**config.mk**
```make
export PLATFORM = ihp-sg13g2
export DESIGN_NAME = lcd_pixel_fetch
export DESIGN_NICKNAME = d
export VERILOG_FILES = /design/src/rtl/lcd_pixel_fetch.sv
export SDC_FILE = /design/constraint.sdc
export NUM_CORES = 1
export LEC_CHECK = 0
export BUFFER_PORTS_ARGS = -buffer_cell sg13g2_buf_2
export CAP_MARGIN = 15
export CORE_MARGIN = 25
export CORE_UTILIZATION = 53
export DETAILED_ROUTE_END_ITERATION = 6
export GPL_TIMING_DRIVEN = 0
export PLACE_DENSITY = 0.8
export SLEW_MARGIN = 20
export SYNTH_ARGS = -nofsm -noshare
export SYNTH_HDL_FRONTEND = slang
export SYNTH_SLANG_ARGS = --single-unit
```
**constraint.sdc**
```tcl
create_clock -name clk -period 1.7 [get_ports clk]
set_clock_uncertainty 0.2 [all_clocks]
set_input_delay 0.085 -clock clk [delete_from_list [all_inputs] [get_ports clk]]
set_output_delay 0.085 -clock clk [all_outputs]
set_load 0.005 [all_outputs]
```
**src/rtl/lcd_pixel_fetch.sv**
```systemverilog
// Frame-buffer pixel fetcher: follows de_in, reads a 1-cycle-latency RAM and drives RGB565 to the panel
// with DE aligned two cycles behind de_in. Also provides colour bars, frame_done and a sticky row error.
module lcd_pixel_fetch #(
  parameter int H_ACTIVE = 5,
  parameter int V_ACTIVE = 10,
  parameter int ADDR_W   = 6
) (
  input  logic              clk,
  input  logic              rst_n,
  input  logic              en,
  input  logic              de_in,
  input  logic              test_pattern,
  output logic              mem_rd,
  output logic [ADDR_W-1:0] mem_addr,
  input  logic [15:0]       mem_rdata,
  output logic              pix_de,
  output logic [15:0]       pix_data,
  output logic              frame_done,
  output logic              row_err
);

  localparam int XW = $clog2(H_ACTIVE + 1);
  localparam int YW = $clog2(V_ACTIVE);
  localparam logic [XW-1:0] X_END  = XW'(H_ACTIVE);
  localparam logic [YW-1:0] Y_LAST = YW'(V_ACTIVE - 1);

  typedef enum logic [1:0] {IDLE, WAIT_ROW, ACTIVE_ROW, ROW_END} state_t;

  state_t            state, state_next;
  logic [XW-1:0]     x;
  logic [YW-1:0]     y;
  logic [ADDR_W-1:0] addr;
  logic              in_row;
  logic              row_end;
  logic [2:0]        bar_idx;
  logic [ADDR_W-1:0] next_row_addr;

  logic              valid1;
  logic              rd1;
  logic              tp1;
  logic [2:0]        bar1;

  assign mem_addr      = addr;
  assign bar_idx       = 3'((32'(x) * 32'd8) / 32'(H_ACTIVE));
  assign next_row_addr = ADDR_W'((32'(y) + 32'd1) * 32'(H_ACTIVE));

  always_ff @(posedge clk or negedge rst_n) begin
    if (!rst_n) state <= IDLE;
    else        state <= state_next;
  end

  // de_in is only honoured once the FSM has left IDLE, so a strobe coinciding with en rising is dropped
  always_comb begin
    state_next = state;
    in_row     = 1'b0;
    row_end    = 1'b0;
    mem_rd     = 1'b0;
    frame_done = 1'b0;
    unique case (state)
      IDLE:       state_next = WAIT_ROW;
      WAIT_ROW:   if (de_in) state_next = ACTIVE_ROW;
      ACTIVE_ROW: if (!de_in) state_next = ROW_END;
      ROW_END:    state_next = WAIT_ROW;
    endcase
    if (!en) state_next = IDLE;
    in_row     = en && de_in && (state == WAIT_ROW || state == ACTIVE_ROW);
    row_end    = en && (state == ROW_END);
    mem_rd     = in_row && (x < X_END);
    frame_done = row_end && (y == Y_LAST);
  end

  always_ff @(posedge clk or negedge rst_n) begin
    if (!rst_n) begin
      x       <= '0;
      y       <= '0;
      addr    <= '0;
      row_err <= 1'b0;
    end else if (!en) begin
      x    <= '0;
      y    <= '0;
      addr <= '0;
    end else begin
      if (in_row) begin
        if (mem_rd) begin
          x    <= x + XW'(1);
          addr <= addr + ADDR_W'(1);
        end else begin
          row_err <= 1'b1;
        end
      end
      // Re-deriving the row base keeps short rows from skewing every following row
      if (row_end) begin
        x <= '0;
        if (x != X_END) row_err <= 1'b1;
        if (y == Y_LAST) begin
          y    <= '0;
          addr <= '0;
        end else begin
          y    <= y + YW'(1);
          addr <= next_row_addr;
        end
      end
    end
  end

  always_ff @(posedge clk or negedge rst_n) begin
    if (!rst_n) begin
      valid1   <= 1'b0;
      rd1      <= 1'b0;
      tp1      <= 1'b0;
      bar1     <= '0;
      pix_de   <= 1'b0;
      pix_data <= '0;
    end else if (!en) begin
      valid1   <= 1'b0;
      rd1      <= 1'b0;
      tp1      <= 1'b0;
      bar1     <= '0;
      pix_de   <= 1'b0;
      pix_data <= '0;
    end else begin
      valid1 <= in_row;
      rd1    <= mem_rd;
      tp1    <= test_pattern;
      bar1   <= bar_idx;
      pix_de <= valid1;
      if (valid1 && rd1)
        pix_data <= tp1 ? {{5{bar1[2]}}, {6{bar1[1]}}, {5{bar1[0]}}} : mem_rdata;
      else
        pix_data <= 16'h0000;
    end
  end

endmodule

```
== Yosys cells after proc, flatten, opt, wreduce, memory -nomap -nowiden ==
Index checks and enable logic that the tools add are counted.

* Output and inout port bits: 26
* Bits in registers: 39
* Input bits: 21

* Add/subtract/negate cells: 4
* Multipliers: 1
* Reduce and logical (&&, ||, !) cells: 11
* Mux-type cells: 28
* Equal/unequal tests: 10
* Divide/modulo/power cells: 1
* $lt $le $gt $ge: 1

{| class="wikitable"
|+ Operators with widths
! operator !! count
|-
| two-way mux 16 bit || 3
|-
| divider 6 x 3 -> 32 bit (second input constant) || 1
|-
| two-way mux 6 bit || 5
|-
| two-way mux 3 bit || 5
|-
| two-way mux 4 bit || 3
|-
| != test 3 bit (second input constant) || 3
|-
| two-way mux 1 bit || 8
|-
| adder 6 x 1 -> 6 bit (second input constant) || 1
|-
| logical AND 1 bit || 6
|-
| multiplier 5 x 3 -> 6 bit (second input constant) || 1
|-
| two-way mux 2 bit || 3
|-
| != test 3 x 1 -> 1 bit (second input constant) || 2
|-
| one-hot mux 2 bit (3 select lines) || 1
|-
| adder 4 x 1 -> 5 bit (second input constant) || 1
|-
| adder 4 x 1 -> 4 bit (second input constant) || 1
|-
| equality test 2 bit (second input constant) || 2
|-
| equality test 4 bit (second input constant) || 1
|-
| AND reduction 2 bit || 2
|-
| adder 3 x 1 -> 3 bit (second input constant) || 1
|-
| < comparator 3 bit (second input constant) || 1
|-
| equality test 2 x 1 -> 1 bit (second input constant) || 1
|-
| logical NOT 2 bit || 1
|-
| != test 2 x 1 -> 1 bit (second input constant) || 1
|-
| OR reduction 2 bit || 1
|-
| logical OR 1 bit || 1
|}

== Depth between registers and ports, before layout ==
Gate-level depths: netlist of the first run.

* Word-level depth: 8
* Depth in mapped cells: 8
* Depth with buffers taken out: 6

== Worst setup path before layout of the first run ==
No wires, ideal clock.

* Path kind: flip-flop to flip-flop
* Start point: register state[0]
* End point: register addr[3], in the netlist mem_addr[3]
* Arrival: 0.857 ns
* Data required time: 1.376 ns
* Stages on the path, launching flop included: 7
* Period minus slack after synthesis: 1.181 ns
* Slack: 0.519 ns
* Setup time: 0.124 ns
* Cells stage by stage: dfrbpq_1 xor2_1 nand4_1 buf_4 o21ai_1 mux2_1 o21ai_1

* Word-level cells in the longest chain between the ends: 6

{| class="wikitable"
|+ RTL lines
! element !! line !! source
|-
| start, declared || 29 || <nowiki>state_t state, state_next;</nowiki>
|-
| start signal, assigned || 49 || <nowiki>else state <= state_next;</nowiki>
|-
| equality test 2 x 1 -> 1 bit / equality test 2 bit (equally long branches) || 66 || <nowiki>in_row = en && de_in && (state == WAIT_ROW || state == ACTIVE_ROW);</nowiki>
|-
| logical OR 1 bit || 66 ||
|-
| logical AND 1 bit || 66 ||
|-
| logical AND 1 bit || 68 || <nowiki>mem_rd = in_row && (x < X_END);</nowiki>
|-
| != test 3 x 1 -> 1 bit (no line) || - ||
|-
| AND reduction 2 bit (no line) || - ||
|-
| end signal, assigned || 86 || <nowiki>addr <= addr + ADDR_W'(1);</nowiki>
|-
| end signal, assigned || 100 || <nowiki>addr <= next_row_addr;</nowiki>
|-
| end, declared || 32 || <nowiki>logic [ADDR_W-1:0] addr;</nowiki>
|}

Parallel ways exist; a longest one is shown, timed or not.
A chain may end at the register's enable or synchronous reset.

== Worst setup path in the final report of the first run ==
* Start point: input en
* End point: output frame_done

* Word-level cells in the longest chain between the ends: 2

{| class="wikitable"
|+ RTL lines
! element !! line !! source
|-
| start, declared || 10 || <nowiki>input logic en,</nowiki>
|-
| logical AND 1 bit || 67 || <nowiki>row_end = en && (state == ROW_END);</nowiki>
|-
| logical AND 1 bit || 69 || <nowiki>frame_done = row_end && (y == Y_LAST);</nowiki>
|-
| end, declared || 18 || <nowiki>output logic frame_done,</nowiki>
|}

Every way passes these cells.

==> results of run 1 <==
[worst max-delay path by stage]
stage / start / end / slack, ns / cells after the start
floorplan: state[0] / mem_addr[3] / 0.52 / 6
global placement: state[0] / mem_addr[3] / 0.39 / 6
detailed placement: x[0] / mem_addr[3] / 0.31 / 8
CTS: en / frame_done / 0.11 / 6
global route: en / frame_done / 0.02 / 6
finish: en / frame_done / 0.11 / 6
[timing repair]
item,CTS,global route
hold buffers,19,0
hold endpoints to repair,23,0
gates resized for setup,0,0
[layout make-up]
class                           count  share of cell area
Timing Repair Buffer               79               0.192
Clock inverter                      1             0.00126
Multi-Input combinational cell    134               0.295
Buffer                             10              0.0231
Inverter                           11              0.0147
Sequential cell                    39               0.443
Clock buffer                        9              0.0303
[stage by stage]
stage               std cells  area, sq um
floorplan                 194         3350
global placement          239         3760
detailed placement        254         3860
CTS                       283         4310
global route              283         4310
finish                    283         4310
[flip-flops by register name, indices dropped and copies added, names as in the netlist]
register,count
tp1,1
rd1,1
state,2
row_err,1
valid1,1
y,4
pix_data,16
bar1,3
mem_addr,6
x,3
pix_de,1
[metal layers]
| metal | global-route usage | wire length (um) |
|---|---|---|
| Metal2 | 0.162 | 3890 |
| Metal5 | 0 | 0 |
| Metal4 | 0 | 133 |
| Metal3 | 0.0839 | 2840 |
[worst max-delay path, stage by stage]
cell	delay, ns
dlygate4sd3_1	0.35
buf_2	0.08
buf_1	0.16
nand3_1	0.29
nor4_1	0.22
buf_2	0.13
[layout by cell type (no fill, tap or decap), types with 7 or more instances in the layout]
cell type,count
dlygate4sd3_1,19
dfrbpq_1,39
buf_4,10
nand2b_1,22
a21oi_1,30
and2_1,9
nor2_1,9
o21ai_1,15
buf_2,47
nand2_1,15
xnor2_1,7
buf_1,21
inv_1,10
[report_power, final]
part | switching [mW] | total [mW] | internal, mW
Clock | 0.199 | 0.395 | 0.196
Sequential | 0.00907 | 1.27 | 1.26
Combinational | 0.0621 | 0.136 | 0.0741
Total | 0.270 | 1.80 | 1.53
[cell families (layout without fill, tap and decap cells)]
logic type,after synthesis,count (layout),synth area share
muxes,1,1,0.00542
xor gates and xnor gates,10,10,0.0434
DFF,39,39,0.571
buffers and inverters,21,110,0.0488
and+or+nand+nor,71,71,0.185
AOI/OAI and AO/OA,52,52,0.147
==> impl_metrics.csv, run 1 <==
group,metric,value,unit
outcome,status,"finished, final reports clean",
logic_synthesis,synth.top_cells.by_area,"dfrbpq_1 57%, a21oi_1 8.1%, nand2b_1 6.0%",
hold_path,min_from,"valid1",
timing,finalCriticalPeriod,1.59,ns
cells_and_area,drive_gt1_frac,0.212,
die,dieArea,16800,sq um
cells_and_area,multi_input_area,1270,sq um
cells_and_area,utilization,0.724,
timing,setup_viol,0,
place,port_buffers,45,
detailed_routing,wire_per_inst,24.2,um
die,fp.coreArea,5950,sq um
worst_setup_path,r2r-end,"mem_addr[3]",
logic_synthesis,ys_seq_area_frac,0.571,
power,p_per_area,417,nW/um^2
timing,fmax,627,MHz
logic_synthesis,yosysUniqueCellTypes,26,
cts,clkTransAtPathRegs,0.04,ns
worst_setup_path,critPathArrivalTime,1.31,ns
detailed_routing,vias,1599,
hold_path,hold_depth,1,
detailed_routing,drt_iter0_drc,107,
grt,grt_pass1_vias,1604,
timing,worst-slew-pin-transition,0.274,ns
hold_path,holdPathEnd,"pix_de",
die,fp-row-count,20,
hold_path,hp-class,"register to register",
cts,cts_setup_buffers,0,
cts,cts-root-buf,"buf_4",
grt,grt_max_degree,9,
timing,fin_hold_ws,0.0859,ns
power,leakage,135,nW
worst_setup_path,cp-start-kind,"primary input",
worst_setup_path,reg2regPathDepth,8,
cells_and_area,antenna_cells,0,
logic_synthesis,yosys-top-cells-count,"39 x dfrbpq_1, 30 x a21oi_1, 22 x nand2b_1",
cts,cts-htree-levels,3,
worst_setup_path,critPathKind,"primary input to output port",
die,die_x,129,um
worst_setup_path,cp_max_fo,8,
detailed_routing,ant_nets,0,
detailed_routing,dr.pass1.iters,4,
worst_setup_path,cp.required,1.41,ns
die,start_util,0.563,
logic_synthesis,syn_inst,194,
logic_synthesis,synth_largest_area_cell,"dfrbpq_1",
place,gp_congestion,0.510,
worst_setup_path,r2r_setup_slack,0.30,ns
detailed_routing,drt-vias-per-instance,5.65,
logic_synthesis,postSynthAreaPerCell,17.3,sq um
cts,cts.sinks,39,
detailed_routing,drc_errors,0,
cells_and_area,register_area,1910,sq um
logic_synthesis,synth_seq_cells,39,
logic_synthesis,syn-num-nets,215,
cts,clock_path_buffers,2,
logic_synthesis,yosysMostFrequentCell,"dfrbpq_1",
logic_synthesis,yosysTopAreaCellShare,0.571,
grt,grt_use_total,0.0590,
timing,drv_fanout,0,
timing,slew_violations,0,
cells_and_area,finalNetCount,305,
timing,hold_viol,0,
timing,layout_worst_path_cycle_share,0.938,
grt,grt_pass1_wl,10500,um
power,finalPower,1.80,mW
grt,overflow,0,
logic_synthesis,yosys_warnings,1,
die,num_io_pins,47,
cts,cts_made_buffers,9,
timing,relSlewSlack,0.891,
timing,fin_ws,0.105,ns
logic_synthesis,syn_area,3350,sq um
cells_and_area,area_growth,28.8,%
cts,clock_latency,0.22,ns
timing,fin_setup_tns,0,ns
worst_setup_path,reg2reg_from,"x[0]",
place,place_ws,0.314,ns
place,place_hpwl,4770,um
detailed_routing,routed_wl,6860,um
die,nWellTaps,0,
job,drv_cap,0,
timing,rsz0062_at_grt,"no",
cells_and_area,fill_cells,252,
die,die_y,129,um
power,ir_drop,2.51,mV
worst_setup_path,endpoint_kind,"output port",
logic_synthesis,synth_ff_type,"dfrbpq_1",
grt,antenna_found_initial,0,
cts,cts_tree,"built",
Note: power is estimated with default switching activity, not from simulation.
==> inputs of run 2 (changes only) <==
Settings changed: CELL_PAD_IN_SITES_DETAIL_PLACEMENT from default to 0, CELL_PAD_IN_SITES_GLOBAL_PLACEMENT from default to 1, CORE_UTILIZATION 53 to 42, PLACE_DENSITY 0.8 to default, PLACE_DENSITY_LB_ADDON from default to 0.1.
==> impl_metrics.csv, run 2 (synthesis results as in run 1) <==
group,metric,value,unit
cts,clock_path_buffers,2,
worst_setup_path,critPathSlowestCell,"dfrbpq_1",
worst_setup_path,max_stage_delay,0.18,ns
power,leakage,239,nW
die,start_util,0.434,
grt,antenna_found_initial,0,
hold_path,min_from,"en",
grt,grt_use_total,0.0472,
cts,clock_latency,0.22,ns
worst_setup_path,crit_chain,"buf_8 -> buf_1 -> o21ai_1 -> nand4_1 -> buf_4 -> inv_2 -> buf_2",
cells_and_area,register_area,1910,sq um
cts,cts.repair.resized,0,
grt,grt_pass1_vias,1520,
place,gp_congestion,0.550,
power,switching_share,0.152,
detailed_routing,ant_nets,0,
die,die_y,139,um
detailed_routing,wire_per_inst,24.1,um
timing,hold_viol,0,
power,intPower,1.53,mW
cts,cts_made_buffers,9,
cells_and_area,multi_input_area,1270,sq um
cells_and_area,drive_gt1_frac,0.213,
timing,relSlewSlack,0.880,
power,finalPower,1.80,mW
worst_setup_path,critPathArrivalTime,1.14,ns
timing,finalCriticalPeriod,1.42,ns
cells_and_area,final_cell_mix,"47 x buf_2, 39 x dfrbpq_1, 30 x a21oi_1, 22 x nand2b_1, 21 x buf_1",
worst_setup_path,critPathKind,"register to output port",
place,place_hpwl,4980,um
cts,cts.sinks,39,
cts,cts_tree,"built",
cts,cts_setup_buffers,0,
die,die_x,139,um
cells_and_area,finalNetCount,304,
place,dp_cells,254,
timing,fin_setup_tns,0,ns
worst_setup_path,critical_path_buf_inv_count,5,
die,fp-row-count,23,
timing,layout_worst_path_cycle_share,0.838,
power,ir_drop,2.78,mV
job,drv_cap,0,
timing,fmax,702,MHz
detailed_routing,drt_iter0_drc,85,
hold_path,hold_depth,3,
worst_setup_path,critPathTopFamily,"buffers and inverters",
die,dieArea,19400,sq um
cts,cts-root-buf,"buf_4",
timing,fin_hold_ws,0.000598,ns
timing,slew_violations,0,
power,p_seq_frac,0.704,
detailed_routing,drt-vias-per-instance,5.62,
cells_and_area,largest_reg_flops,16,
detailed_routing,vias,1586,
cells_and_area,fill_cells,434,
power,power_frac_clock,0.221,
cts,clkTransAtPathRegs,0.04,ns
detailed_routing,dr.pass1.iters,4,
worst_setup_path,endpoint_kind,"output port",
power,p_comb_frac,0.075,
die,nWellTaps,0,
die,num_io_pins,47,
worst_setup_path,cp_max_fo,8,
place,place_ws,0.333,ns
cells_and_area,finalNonFillerCells,282,
detailed_routing,drc_errors,0,
hold_path,holdPathEnd,"bar1[2]",
cells_and_area,top_register,"pix_data",
worst_setup_path,reg2regPathDepth,8,
power,p_switching,273,uW
detailed_routing,routed_wl,6800,um
worst_setup_path,r2r-end,"mem_addr[3]",
grt,grt_max_degree,9,
cells_and_area,final_common_cell,"buf_2",
timing,fin_ws,0.275,ns
worst_setup_path,cp-start-kind,"register",
place,port_buffers,45,
grt,grt_pass1_wl,9930,um
timing,rsz0062_at_grt,"no",
worst_setup_path,cp.required,1.41,ns
die,fp.coreArea,7720,sq um
cells_and_area,area_growth,28.3,%
timing,drv_fanout,0,
outcome,status,"finished, final reports clean",
cts,cts-htree-levels,3,
grt,overflow,0,
hold_path,hp-class,"primary input to register",
power,p_per_area,419,nW/um^2
worst_setup_path,reg2reg_from,"x[0]",
worst_setup_path,r2r_setup_slack,0.32,ns
timing,worst-slew-pin-transition,0.301,ns
cells_and_area,antenna_cells,0,
timing,setup_viol,0,
[run 2: cell types whose count changed in the layout (fill, tap and decap cells not counted), sizes merged]
cell,change
dlygate4sd3,-1
[run 2: worst register-to-register path: cells and delay by family, from the launching register on]
kind | cells | stage delay, ns
AOI/OAI and AO/OA | 3 | 0.28
and+or+nand+nor | 1 | 0.14
buffers and inverters | 3 | 0.33
DFF | 1 | 0.18
muxes | 1 | 0.13
[run 2: how the worst max path moves through the flow]
stage | startpoint | endpoint | cells past startpoint
finish | x[0] | mem_rd | 7
detailed placement | x[0] | mem_addr[3] | 8
CTS | x[0] | mem_rd | 7
global placement | state[0] | mem_addr[3] | 6
global route | x[0] | mem_rd | 7
floorplan | state[0] | mem_addr[3] | 6
[run 2: final cells by class]
class / count / area share
Timing Repair Buffer: 78 / 0.189
Multi-Input combinational cell: 134 / 0.297
Sequential cell: 39 / 0.445
Inverter: 11 / 0.0148
Clock buffer: 9 / 0.0304
Clock inverter: 1 / 0.00127
Buffer: 10 / 0.0232
[run 2: metrics by stage]
stage          cell area [sq um]   util
2_1_floorplan               3350      -
6_report                    4290  0.556
3_3_place_gp                3760  0.486
3_5_place_dp                3860  0.501
4_1_cts                     4290  0.556
5_1_grt                     4290  0.556
[run 2: layer usage]
layer,routed length [um],GRT usage,vias to the layer above
Metal1,-,-,853
Metal2,3730,0.122,709
Metal3,2930,0.0726,24
Metal4,145,0,0
Metal5,0,0,-
[run 2: repair_timing]
action,4_1_cts,5_1_grt
setup endpoints to repair,0,0
hold endpoints to repair,21,0
hold buffers,18,0
[run 2: power by group through the flow]
stage	Sequential (mW)	Combinational, mW	Clock, mW
after floorplan	1.28	0.0574	0
after global placement	1.28	0.102	0
after detailed placement	1.28	0.110	0
after CTS	1.27	0.136	0.413
after global routing	1.27	0.148	0.450
final	1.27	0.135	0.398
